[src/rtl/alu_result_mux.sv]
// Registered N-way channel selector with explicit or round-robin indexing and a
// single-entry valid/ready output stage; flags out-of-range and all-zero results.
module alu_result_mux #(
   parameter int WIDTH  = 4,
   parameter int NUM_IN = 4,
   parameter int SEL_W  = $clog2(NUM_IN)
) (
   input  logic                    clk,
   input  logic                    rst,
   input  logic [NUM_IN*WIDTH-1:0] in_bus,
   input  logic [SEL_W-1:0]        sel,
   input  logic                    mode,
   input  logic                    in_valid,
   output logic                    in_ready,
   output logic [WIDTH-1:0]        out,
   output logic                    out_valid,
   input  logic                    out_ready,
   output logic [SEL_W-1:0]        ch_id,
   output logic                    sel_err,
   output logic                    zero,
   output logic [SEL_W-1:0]        dbg_ptr
);

   // Handshake: a transfer happens on a rising edge where valid && ready; once
   // out_valid is raised the result is held unchanged until out_ready is seen.
   logic [SEL_W-1:0] ptr;
   logic [SEL_W-1:0] ptr_next;
   logic [SEL_W-1:0] idx;
   logic [WIDTH-1:0] sel_data;
   logic             idx_err;
   logic             accept;
   logic             drain;

   assign in_ready = !out_valid || out_ready;
   assign accept   = in_valid && in_ready;
   assign drain    = out_valid && out_ready;
   assign idx      = mode ? ptr : sel;
   assign dbg_ptr  = ptr;

   // Indices with no matching channel fall through to zero data and the error flag.
   always_comb begin
      sel_data = '0;
      idx_err  = 1'b1;
      for (int k = 0; k < NUM_IN; k++) begin
         if (idx == SEL_W'(k)) begin
            sel_data = in_bus[k*WIDTH +: WIDTH];
            idx_err  = 1'b0;
         end
      end
   end

   always_comb begin
      ptr_next = ptr + 1'b1;
      if (ptr == SEL_W'(NUM_IN - 1)) begin
         ptr_next = '0;
      end
   end

   always_ff @(posedge clk or posedge rst) begin
      if (rst) begin
         ptr <= '0;
      end else if (accept && mode) begin
         ptr <= ptr_next;
      end
   end

   always_ff @(posedge clk or posedge rst) begin
      if (rst) begin
         out       <= '0;
         out_valid <= 1'b0;
         ch_id     <= '0;
         sel_err   <= 1'b0;
         zero      <= 1'b0;
      end else if (accept) begin
         out       <= sel_data;
         out_valid <= 1'b1;
         ch_id     <= idx;
         sel_err   <= idx_err;
         zero      <= (sel_data == '0);
      end else if (drain) begin
         out_valid <= 1'b0;
      end
   end

endmodule

[config.mk]
export PLATFORM = ihp-sg13g2
export DESIGN_NAME = alu_result_mux
export DESIGN_NICKNAME = d
export VERILOG_FILES = /design/src/rtl/alu_result_mux.sv
export SDC_FILE = /design/constraint.sdc
export NUM_CORES = 1
export LEC_CHECK = 0
export BUFFER_PORTS_ARGS = -buffer_cell sg13g2_buf_2
export CAP_MARGIN = 15
export CORE_AREA = 20 20 83 86
export CTS_CLUSTER_SIZE = 5
export DETAILED_ROUTE_END_ITERATION = 7
export DIE_AREA = 0 0 103 106
export GPL_TIMING_DRIVEN = 0
export PLACE_DENSITY = 0.58
export SYNTH_ARGS = -nofsm -noshare
export SYNTH_HDL_FRONTEND = slang
export SYNTH_SLANG_ARGS = --single-unit
[constraint.sdc]
create_clock -name clk -period 1.35 [get_ports clk]
set_clock_uncertainty 0.2 [all_clocks]
set_input_delay 0.0675 -clock clk [delete_from_list [all_inputs] [get_ports clk]]
set_output_delay 0.0675 -clock clk [all_outputs]
set_load 0.05 [all_outputs]
Word level (Yosys, flattened, before mapping)
Index checks and enable logic that the tools add are counted.

Input port bits: 23. Flip-flop bits (word level): 11. Word-level logic and storage cells: 31. Bits in writable memories: 0. Output and inout port bits: 12. ROM bits: 0. Memories: 0. Latch bits: 0.

Add/sub/neg operators: 1. Order comparisons: 0. Muxes and demuxes: 12. Reductions and logical operators: 8. Bitwise logic cells: 0. Div/mod/pow operators: 0. Shifts and indexed selects: 0. Equal/unequal tests: 4. Multiply operators: 0.

Operators by type and width (number): 4-bit 2-to-1 mux (4); 2-bit == test (second input constant) (3); 1-bit 2-to-1 mux (6); 4-bit zero test (1); 2-bit 2-to-1 mux (2); 1-bit logical AND (3); 2-bit by 1-bit adder with 2-bit output (second input constant) (1); 2-bit by 1-bit == test with 1-bit output (second input constant) (1); 2-bit zero test (1); 2-bit nonzero test (1); 1-bit zero test (1); 1-bit logical OR (1).

Longest topological paths before layout
Gate-level depths: netlist of run 1.

Depth after elaboration: 7. Depth in mapped cells: 6. Mapped depth without buffers: 5.

Least setup slack after synthesis of run 1
OpenSTA, ideal clock, no wires.

Path kind: register to register. From: reg out_valid. To: reg zero. Arrival time: 1.188 ns. Path slack: -0.156 ns. Buffers on the path: 1. Required time: 1.032 ns. Setup time: 0.118 ns. Cell stages (with the launch flop): 7. Clock period less this slack: 1.506 ns. Cells stage by stage: dfrbpq_1 > nand2b_1 > and2_1 > buf_4 > nand4_1 > nor4_2 > a21o_1.

Longest elaborated chain between the ends: 3.

Ends and longest elaborated chain: start: declaration (line 16) `output logic out_valid,`; start signal: assignment (line 70) `out_valid <= 1'b0;`; start signal: assignment (line 76) `out_valid <= 1'b1;`; start signal: assignment (line 81) `out_valid <= 1'b0;`; 1-bit zero test (line 34) `assign in_ready = !out_valid || out_ready;`; 1-bit logical OR (line 34); net in_ready (line 14) `output logic in_ready,`; 1-bit logical AND (line 35) `assign accept = in_valid && in_ready;`; end signal: assignment (line 79) `zero <= (sel_data == '0);`; end: declaration (line 20) `output logic zero,`.

The timed path passes the listed nets, and every way through them passes these cells. A chain may end at the register's enable or synchronous reset.

Final worst setup path of run 1
From: reg ptr[1], in the netlist dbg_ptr[1]. To: reg zero.

Longest elaborated chain between the ends: 7. Elaborated cells between the ends (all ways): 10. Classes of those cells: eq/ne (3); mux (5); reduce/logical (2).

Ends and longest elaborated chain: start: declaration (line 26) `logic [SEL_W-1:0] ptr;`; start signal: assignment (line 63) `ptr <= ptr_next;`; 2-bit 2-to-1 mux (*) (line 37) `assign idx = mode ? ptr : sel;`; 2-bit zero test (line 45) `if (idx == SEL_W'(k)) begin`; 4-bit 2-to-1 mux (3 in a row) (line 45); 4-bit 2-to-1 mux (*) (line 45); 4-bit zero test (*) (line 79).

Mark *: on every way between the ends. The rest lies on a longest branch, timed or not.

==> impl.org, run 1 <==
** Run status
- Outcome :: completed

** Timing
- The number of max-fanout violations in the final report came to 0.
- For this run, the top clock speed supported by timing is 0.7758 GHz.
- Max-Slew Margin vs Limit :: 90.51%
- Post-layout minimum cycle time :: 1.289 ns
- The final number of max-transition violations came to 0.
- Hold Fails Final Rpt :: 0
- Count of final setup violators :: 0
- Adding up every negative setup slack in the final design gives 0 ns.
- Slew of the pin with the lowest slew margin :: 0.2380 ns
- Setup repair after global routing left no endpoint under its margin.
- Hold is met by 0.008849 ns.
- Final period util :: 95.48%

** Drt
- Starting DRC count in detailed routing :: 30
- Amount of wire on Metal3 after detailed routing :: 1.108 mm
- In the final routing, the length of wire on Metal2 measures 1.516 mm.
- After detailed routing, the average wire length per cell comes to 25.24 microns.
- Once detail routing completed, the nets flagged for antenna violations numbered 0.
- Using the TritonRoute via totals, the vias-per-cell ratio works out to 5.181.
- Amount of wire on Metal4 after detailed routing :: 24 microns
- Wirelength, routed :: 2.650 mm
- TritonRoute pass-1 iters :: 3
- The detailed router placed 544 vias in this run.
- After detailed routing, the number of remaining DRC violations is 0.

** Layout
- NumNets Final :: 129
- Ratio of cells with drive above 1 in the final layout :: 41.90%
- Diode insertion count for antenna repair :: 0
- Area growth from synthesis to final layout :: 41.56%
- Leading cell type in the layout, fill and taps excluded :: buf_2
- Commonest cells after routing, fill and taps aside :: buf_2 (37), buf_1 (10), dfrbpq_1 (7)

** Setup path
- Together, buffers and inverters on the worst path number 0.
- Crit. End Element :: flip-flop
- On the critical path, the stage with the largest delay is an instance of dfrbpq_2.
- The signal on the critical path passes through mux2_2, mux4_1, or2_1, nor4_2, a21o_1.
- Kind of cell with the highest combined delay on the critical path :: multiplexers
- Worst endpoint data arrival time :: 1.13 ns
- The largest single stage delay on the critical path is 0.24 ns.
- Category of the critical setup timing path :: flip-flop to flip-flop
- The worst setup path is launched from a flip-flop.
- Data on the critical path is required at its endpoint by 1.20 ns.
- Along the worst path, the maximum fanout reaches 7.

** Clock network
- TritonCTS built the clock tree.
- In this run the number of H-tree levels came out at 1.
- Clock Pin Slew Worst Setup and Hold Paths :: 0.06 ns
- Clock latency on the worst-skew pair :: 0.16 ns
- Post-CTS sizing :: 0
- No sink is reached through more buffers than the 2 on the longest clock path.
- The tree is rooted in a buf_2.
- Clock net sink count :: 10
- Clock tree synthesis inserted a total of 3 buffers.

** Global routing
- Antenna violations before repair :: 0
- GRT Overall Usage :: 3.410%
- Entering global routing, the biggest net connects 9 pins.
- Global routing used 5.069% of the available Metal3 tracks.
- For this run, global-route usage on Metal2 was measured as 9.195%.
- Metal4 GRT Util :: 0%
- Summed over all layers, the global routing overflow is 0.
- GRT busiest layer :: Metal2
- Vias in the first global route :: 579
- Wire length of the first global-routing pass :: 3.852 mm

** Pwr
- P_sw :: 430.3 uW
- The internal power of the cells totals 836.3 uW.
- The worst-case IR drop observed on VDD is 3.365 mV.
- Static leakage power :: 0.1484 uW
- For this design the ratio of total power to cell area is 816.6 mW/mm^2.
- Sequential cells account for 46.9% of the total power.
- The share of total power dissipated in the clock network is 9.1%.
- Net switching is 33.97% of the power.
- Portion of total power attributed to combinational logic :: 44.1%

** Floorplan
- Die X :: 103 microns
- The core region is 0.003774 sq mm.
- I/O pins :: 35
- Taps Inserted :: 0
- The initialized floorplan defines 16 standard-cell rows.
- Vertical extent of the die :: 106 microns
- Die area :: 0.01092 sq mm
- The initial utilization of the core area, before any placement, comes to 29.04%.

** Yosys
- Number of warnings reported in the yosys synthesis log :: 1
- Number of nets produced by synthesis :: 80
- For this run, the leading register cell type out of synthesis is dfrbpq_1.
- Post-Syn Area :: 0.001096 sq mm
- The share of the Yosys chip area taken by registers is 44.70%.
- Unique masters post-synth :: 24
- Seq cells post-synth :: 10
- Synthesis handed over a netlist of 57 instances.
- In this run the mean area of a mapped cell was 19.23 sq um.

** Place
- IO buf count :: 33
- HPWL after DPL :: 2.184 mm
- Last weighted congestion value of the routability-driven placer :: 0.5104

** Run
- The tool flagged a number of max-cap violations equal to 0.

** Min path
- HP Class :: primary input to flip-flop
-- state kept, by name (all words and copies together), names as in the netlist --
signal,flops
zero,1
ch_id,2
dbg_ptr,2
out,4
out_valid,1
-- Yosys cell counts (2+ instances only) --
| cell | instances | area, sq um |
|---|---|---|
| mux2_2 | 2 | 39.92 |
| dfrbpq_1 | 10 | 489.9 |
| nor2b_1 | 2 | 18.14 |
| and2_1 | 2 | 18.14 |
| a21oi_1 | 2 | 18.14 |
| nand2_1 | 2 | 14.52 |
| xnor2_1 | 2 | 29.03 |
| nor2_1 | 3 | 21.77 |
| a21o_1 | 2 | 25.40 |
| mux4_1 | 3 | 114.3 |
| nand3_1 | 2 | 18.14 |
| inv_1 | 4 | 21.77 |
| nand3b_1 | 3 | 38.10 |
| nand4_1 | 2 | 21.77 |
| nand2b_1 | 3 | 27.22 |
| mux2_1 | 5 | 90.72 |
-- layer usage --
metal / vias to the layer above / share of wire (%)
Metal2: 233 / 57
Metal5: - / 0
Metal1: 305 / -
Metal3: 6 / 42
Metal4: 0 / 0.91
-- worst paths after layout --
path	from	to	slack (ns)	depth (start not counted)
max in group asynchronous	rst	dbg_ptr[1]	0.33	4
worst max register to register	dbg_ptr[1]	zero	0.06	5
min in group asynchronous	rst	out_valid	0.32	3
worst min-delay path	in_bus[7]	out[3]	0.009	4
worst max-delay path	dbg_ptr[1]	zero	0.06	5
worst min register to register	out[3]	out[3]	0.09	2
-- cell type report --
type	count	area [sq um]
Inverter	4	21.77
Sequential cell	10	495.3
Buffer	3	39.92
Clock buffer	4	34.47
Fill cell	236	2223
Multi-Input combinational cell	39	546.1
Timing Repair Buffer	44	406.4
Tie cell	1	7.258
-- power by group through the flow --
stage	logic [uW]	registers (uW)	clock network [uW]
6_report	558	594	115
5_1_grt	591	601	127
4_1_cts	532	608	121
3_5_place_dp	518	616	0
3_3_place_gp	514	613	0
2_1_floorplan	199	782	0
-- worst reg2reg max path, stage delays in order (launching register included) --
cell	delay [ns]
dfrbpq_2	0.24
mux2_2	0.14
mux4_1	0.24
or2_1	0.12
nor4_2	0.14
a21o_1	0.10
-- per-stage QoR --
step	cell area [sq um]	total power [uW]	utilization (%)	setup WS, ns	std cells
6_report	1551	1267	41.11	0.06101	105
5_1_grt	1551	1319	41.11	0.01292	105
4_1_cts	1522	1261	40.34	0.02845	101
3_5_place_dp	1424	1134	37.74	0.01406	92
3_3_place_gp	1410	1126	37.36	0.04000	90
2_1_floorplan	1110	980.8	-	0.005736	57
-- kinds of logic (layout without fill, tap and decap cells) --
group,count (synthesis),in the layout,share of synthesized area [%]
AOI/OAI and AO/OA,6,6,5.791
xor gates and xnor gates,2,2,2.649
buffers and inverters,7,55,4.801
DFF,10,10,44.70
muxes,10,10,22.35
other,1,1,0.6623
and+or+nand+nor,21,21,19.04
-- what timing repair did --
action	4_1_cts	5_1_grt
setup endpoints to repair	1	1
pin swaps	0	0
hold buffers	3	0
setup buffers	2	4
cloned	0	0
hold endpoints to repair	5	0
Note: power is estimated with default switching activity, not from simulation.
==> run 2, diff against run 1 <==
--- a/config.mk
+++ b/config.mk
@@ -13,6 +13,7 @@
 export DIE_AREA = 0 0 103 106
 export GPL_TIMING_DRIVEN = 0
 export PLACE_DENSITY = 0.58
+export RECOVER_POWER = 25
 export SYNTH_ARGS = -nofsm -noshare
 export SYNTH_HDL_FRONTEND = slang
 export SYNTH_SLANG_ARGS = --single-unit
==> run 2 against run 1 <==
Effect of this change: wire length decreased by 0.19%; sequential power is essentially flat; sequential share of layout area grew 0.19 points; critical endpoint unchanged; highest routed layer unchanged.
==> impl.org, run 2 (synthesis results as in run 1) <==
** Run status
- Outcome :: completed

** Clock network
- The tree built by TritonCTS fans out to 10 sinks.
- For the worst-skew pair, the clock arrives at the later sink with an insertion delay of 0.16 ns.
- In this run the number of H-tree levels came out at 1.
- Clock Pin Slew Worst Setup and Hold Paths :: 0.06 ns
- Buffers inserted during clock tree synthesis total 3.
- Master cell of the clock root buffer :: buf_2
- TritonCTS built the clock tree.
- Gates resized during post-CTS repair numbered 0.
- Deepest clock path buffer count :: 2

** Pwr
- Overall power consumption after layout is estimated at 1254 uW.
- Across the VDD grid, the largest voltage drop is 3.333 mV.
- Dividing total power by cell area gives a power density of 812.8 mW/mm^2.
- Static leakage power :: 0.1480 uW

** Global routing
- GRT Overall Usage :: 3.410%
- Metal2 routing resource usage after global routing :: 9.195%
- Wire length of the first global-routing pass :: 3.852 mm
- Global routing usage on Metal3 :: 5.069%
- Vias in the first global route :: 579
- The number of antenna violations at the first check in global routing came to 0.
- GRT busiest layer :: Metal2
- Metal4 GRT Util :: 0%
- Entering global routing, the biggest net connects 9 pins.
- Remaining global-route overflow :: 0

** Floorplan
- Rows :: 16
- Pin placement for this block handled 35 I/O pins.
- The core region is 0.003774 sq mm.
- In this run the horizontal extent of the chip is 103 microns.
- During tapcell insertion the tool placed 0 well taps.
- The initial utilization of the core area, before any placement, comes to 29.04%.
- The die covers 0.01092 sq mm.
- In this run the vertical extent of the chip is 106 microns.

** Timing
- Pins over their fanout limit :: 0
- Measured against its own limit, the worst slew margin works out to 90.52%.
- Setup repair after global routing left no endpoint under its margin.
- Setup violations remaining at the end of the flow were counted as 0.
- The worst path needs 1.282 ns of the cycle, external delays included.
- At the pin with the least slew margin, the transition time is 0.2378 ns.
- Final-report max-slew violation count :: 0
- The count of final hold-check violations came to 0.
- Final period util :: 94.96%
- Based on the critical path, the design can be clocked at up to 0.7800 GHz.
- For the final routed database, the setup TNS stands at 0 ns.

** Layout
- The post-route netlist has 37.14% of its cells at a drive strength greater than 1.
- Once layout is complete, the utilization of the core stands at 40.87%.
- The register with the most flip-flops in the layout has 4 of them.
- The number of antenna diodes in the final layout is 0.
- The library cells used most frequently in the layout, excluding fill and tap cells, are buf_2 (32), buf_1 (15), dfrbpq_1 (7).
- The library cell used most frequently in the layout, excluding fill and tap cells, is buf_2.
- After filler insertion, the fill cell instance count of the layout stands at 240.
- NumNets Final :: 129
- Counting flops per register, the top entry is out.
- Compared with the post-synthesis result, the final layout area differs by 40.73%.
- Summing all multi-input logic gate instances after layout gives 546.1 sq um.
- Sequential cell area :: 495.3 sq um

** Run
- The tool flagged a number of max-cap violations equal to 0.

** Drt
- For this run, design rule violations remaining after detail routing come to 0.
- The detailed router finished its first iteration with 21 violations.
- Across all layers, the routed design uses 544 vias.
- Vias per inst :: 5.181
- Wirelength, routed :: 2.645 mm
- ANT nets after route :: 0
- TritonRoute pass-1 iters :: 2
- Dividing the detail-routed wire length by the instance count gives 25.19 microns.

** Setup path
- STA classifies the critical path startpoint as a flip-flop.
- Slowest library cell on the worst path :: mux4_1
- STA puts the critical path data required time at 1.20 ns.
- Worst endpoint data arrival time :: 1.13 ns
- STA classifies the critical path endpoint as a flip-flop.
- In this run the worst path has a maximum fanout of 7.
- Category of the critical setup timing path :: flip-flop to flip-flop
- On the worst path, the slowest cell contributes a delay of 0.24 ns.
- Traced cell by cell, the critical path runs through mux2_2, mux4_1, or2_1, nor4_2, a21o_1.

** Min path
- In this run the worst hold path is classified as primary input to flip-flop.

** Place
- The congestion estimate from routability-driven global placement came to 0.5104.
- Once detailed placement completed, the half-perimeter wirelength came to 2.184 mm.
- Input and output buffers added on the ports amount to 33.
-- run 2: cell types whose count changed in the layout (fill, tap and decap cells not counted) --
cell,previous run,this run
buf_1,10,15
buf_2,37,32
-- run 2: final timing paths --
path                            start          to  slack (ns)  depth (start not counted)
setup / recovery           dbg_ptr[1]        zero        0.07                          5
hold / removal              in_bus[7]      out[3]       0.008                          4
setup reg to reg           dbg_ptr[1]        zero        0.07                          5
hold reg to reg                out[3]      out[3]        0.09                          2
max in group asynchronous         rst  dbg_ptr[1]        0.33                          4
min in group asynchronous         rst   out_valid        0.32                          3
-- run 2: repair_timing --
action | in CTS | in global routing
setup endpoints to repair | 1 | 1
cloned | 0 | 0
hold endpoints to repair | 5 | 0
setup buffers | 2 | 4
hold buffers | 3 | 0
-- run 2: cell type report --
type,count,share of cell area [%]
Timing Repair Buffer,44,25.76
Tie cell,1,0.4706
Multi-Input combinational cell,39,35.41
Buffer,3,2.588
Sequential cell,10,32.12
Inverter,4,1.412
Clock buffer,4,2.235
-- run 2: metrics by stage --
stage          std cells  worst slack [ns]  instance area, sq um  hold slack, ns
2_1_floorplan         57          0.005736                  1110        -0.03570
3_3_place_gp          90           0.04000                  1410         0.03992
3_5_place_dp          92           0.01406                  1424         0.04487
4_1_cts              101           0.02845                  1522        0.005053
5_1_grt              105           0.01292                  1542         0.01299
6_report             105           0.06802                  1542        0.007693
-- run 2: report_power, final --
part           switching [uW]  internal, uW
clock                    61.7          52.5
combinational             322           226
sequential               44.3           547
-- run 2: worst max-delay path, delay by kind of cell (launching register included) --
kind / cells / cell delay [ns]
AND/OR/NAND/NOR: 2 / 0.26
AO/OA/AOI/OAI: 1 / 0.10
multiplexers: 2 / 0.38
flip-flops: 1 / 0.23
-- run 2: layer usage --
metal	part of all wire (%)	wire, microns
Metal4	0.83	22
Metal3	41	1097
Metal2	58	1526
Metal5	0	0
==> run 3, diff against run 2 <==
--- a/config.mk
+++ b/config.mk
@@ -12,7 +12,7 @@
 export DETAILED_ROUTE_END_ITERATION = 7
 export DIE_AREA = 0 0 103 106
 export GPL_TIMING_DRIVEN = 0
-export PLACE_DENSITY = 0.58
+export PLACE_DENSITY = 0.56
 export RECOVER_POWER = 25
 export SYNTH_ARGS = -nofsm -noshare
 export SYNTH_HDL_FRONTEND = slang
==> run 3 against run 2 <==
Effect of this change: flip-flop and latch count unchanged; sequential power decreased by 1%; largest power group unchanged; global-route usage increased by 0.087 points; design area increased by 2.1%.
==> impl.org, run 3 (synthesis results as in run 1) <==
** Run status
- The run finished with clean final reports.

** Global routing
- Vias in the first global route :: 621
- Antenna violations before repair :: 0
- Entering global routing, the biggest net connects 9 pins.
- The first global-routing pass estimated 4.154 mm of wire.
- Remaining global-route overflow :: 0
- For this run, the total global-route usage over all layers was measured as 3.497%.

** Setup path
- Cell depth of the worst flop-to-flop path :: 5
- R2R setup slack :: 0.1 ns
- Category of the critical setup timing path :: flip-flop to flip-flop
- STA puts the critical path data arrival time at 1.11 ns.
- Worst flop-to-flop path endpoint :: zero
- Crit. End Element :: flip-flop
- Critical Path Source Type :: flip-flop
- Required @ worst endpoint :: 1.20 ns
- Worst R2R Start :: dbg_ptr[1]
- In this run the worst path has a maximum fanout of 3.

** Clock network
- CTS tree :: done
- Clock tree synthesis found a total of 10 sinks.
- Number of buffers created by CTS :: 3
- The clock passes through at most 2 buffers.
- Post-CTS sizing :: 0
- Clock-pin slew was measured on the worst setup and hold paths at 0.06 ns.
- CTS built an H-tree with a depth of 1.
- The later pin in the worst-skew pair is clocked with a latency of 0.16 ns.
- In this run the clock root is driven by a buf_2.

** Timing
- Hold Fails Final Rpt :: 0
- The number of max-fanout violations in the final report is 0.
- Max-Slew Margin vs Limit :: 90.96%
- The final number of max-transition violations is 0.
- Slew of the pin with the lowest slew margin :: 0.2266 ns
- Final period util :: 92.95%
- Max Fclk :: 0.7969 GHz
- Min Hold Slack :: 0.0009534 ns
- After layout, the minimum clock period comes to 1.255 ns.
- Count of final setup violators :: 0
- Unrepaired setup endpoints after global routing :: no

** Floorplan
- The initial utilization of the core area, before any placement, comes to 29.04%.
- Die area :: 0.01092 sq mm
- The initialized floorplan defines 16 standard-cell rows.
- From left edge to right edge, the die measures 103 microns.
- I/O pins :: 35
- Taps Inserted :: 0
- Core box area :: 0.003774 sq mm
- The die is 106 microns tall.

** Place
- After legalization and detailed placement, the total HPWL measured 2.174 mm.
- Post-Place Cell Area :: 0.001424 sq mm
- Input and output buffers added on the ports amount to 33.
- At the end of routability-driven placement, the weighted congestion stood at 0.5699.

** Layout
- Ranked by flip-flop count, first place goes to out.
- The repair_antennas step left the layout with diodes totalling 0.
- Counting the fill cells in the layout gives 241.
- Leading cell type in the layout, fill and taps excluded :: buf_2
- The top cell types in the final layout, fill and taps aside, are buf_2 (33), buf_1 (16), dfrbpq_1 (7).
- Area occupied by multi-input gates :: 546.1 sq um
- After the last flow step, the layout net total stands at 132.
- Cell area after layout :: 0.001575 sq mm
- Max FFs per register :: 4
- Sequential cell area :: 495.3 sq um
- The area growth from synthesis to layout is 43.71%.
- Cells with a size suffix above 1 make up 37.04% of the layout.

** Min path
- HP Class :: primary input to flip-flop
- The path with the worst hold slack has its endpoint at out[3].
- The worst hold path passes through 4 cells.
- The startpoint identified for the worst hold timing path is in_bus[7].

** Pwr
- Total chip power :: 1272 uW
- Max rail drop VDD :: 3.460 mV
- Dividing total power by cell area gives a power density of 807.6 mW/mm^2.
- Static leakage power :: 0.1459 uW

** Drt
- ANT nets after route :: 0
- For this run, design rule violations remaining after detail routing come to 0.
- Vias per inst :: 5.019
- Dividing the detail-routed wire length by the instance count gives 24.59 microns.
- Wirelength, routed :: 2.656 mm
- Summing over every cut layer, the via total after detailed routing is 542.
- For this run, the detailed router's first-pass iteration total came to 3.
- The detailed router finished its first iteration with 30 violations.

** Run
- Across the run, the number of max-cap violations was 0.
==> run 3: worst max-delay path, cell delays in order, from the launching register on <==
cell and delay, ns:
dfrbpq_2 0.21, mux2_2 0.13, mux4_1 0.25, or2_1 0.13, nor4_2 0.14, a21o_1 0.10
==> run 3: worst max path at each step <==
stage / slack, ns / cells past startpoint / end / from
floorplan: 0.006 / 5 / zero / dbg_ptr[0]
global placement: 0.01 / 5 / zero / dbg_ptr[0]
detailed placement: -0.01 / 5 / zero / dbg_ptr[0]
CTS: 0.03 / 5 / zero / dbg_ptr[0]
global route: 0.04 / 5 / zero / dbg_ptr[1]
finish: 0.1 / 5 / zero / dbg_ptr[1]
==> run 3: area by class of cell <==
class / instances / share of cell area [%]
plain buffers: 3 / 2.535
clock buffers: 4 / 2.189
inverters: 4 / 1.382
multi-input cells: 39 / 34.68
flip-flops and latches: 10 / 31.45
tie cells: 1 / 0.4608
repair buffers: 47 / 27.30
==> run 3: per-layer routing <==
metal | GRT usage, % | routed length, microns | vias up
Metal5 | 0 | 0 | -
Metal4 | 0 | 3 | 0
Metal1 | - | - | 312
Metal2 | 8.414 | 1394 | 228
Metal3 | 5.925 | 1258 | 2
==> run 3: metrics by stage <==
stage,setup TNS (ns),setup slack [ns],instances,utilization [%]
after global routing,0,0.03733,108,41.73
after global placement,0,0.01446,90,37.36
final,0,0.09517,108,41.73
after detailed placement,-0.009533,-0.009533,92,37.74
after CTS,0,0.02575,104,41.20
after floorplan,0,0.005736,57,-
==> run 3: repair_timing <==
item | CTS | global route
endpoints found under the setup margin | 1 | 1
hold buffers | 4 | 0
setup buffers | 4 | 4
hold endpoints to repair | 7 | 0
==> run 3: where the power goes <==
group	total, uW	internal [uW]	switching (uW)
clock network	114	52.5	61.4
logic	574	237	337
registers	584	547	36.6
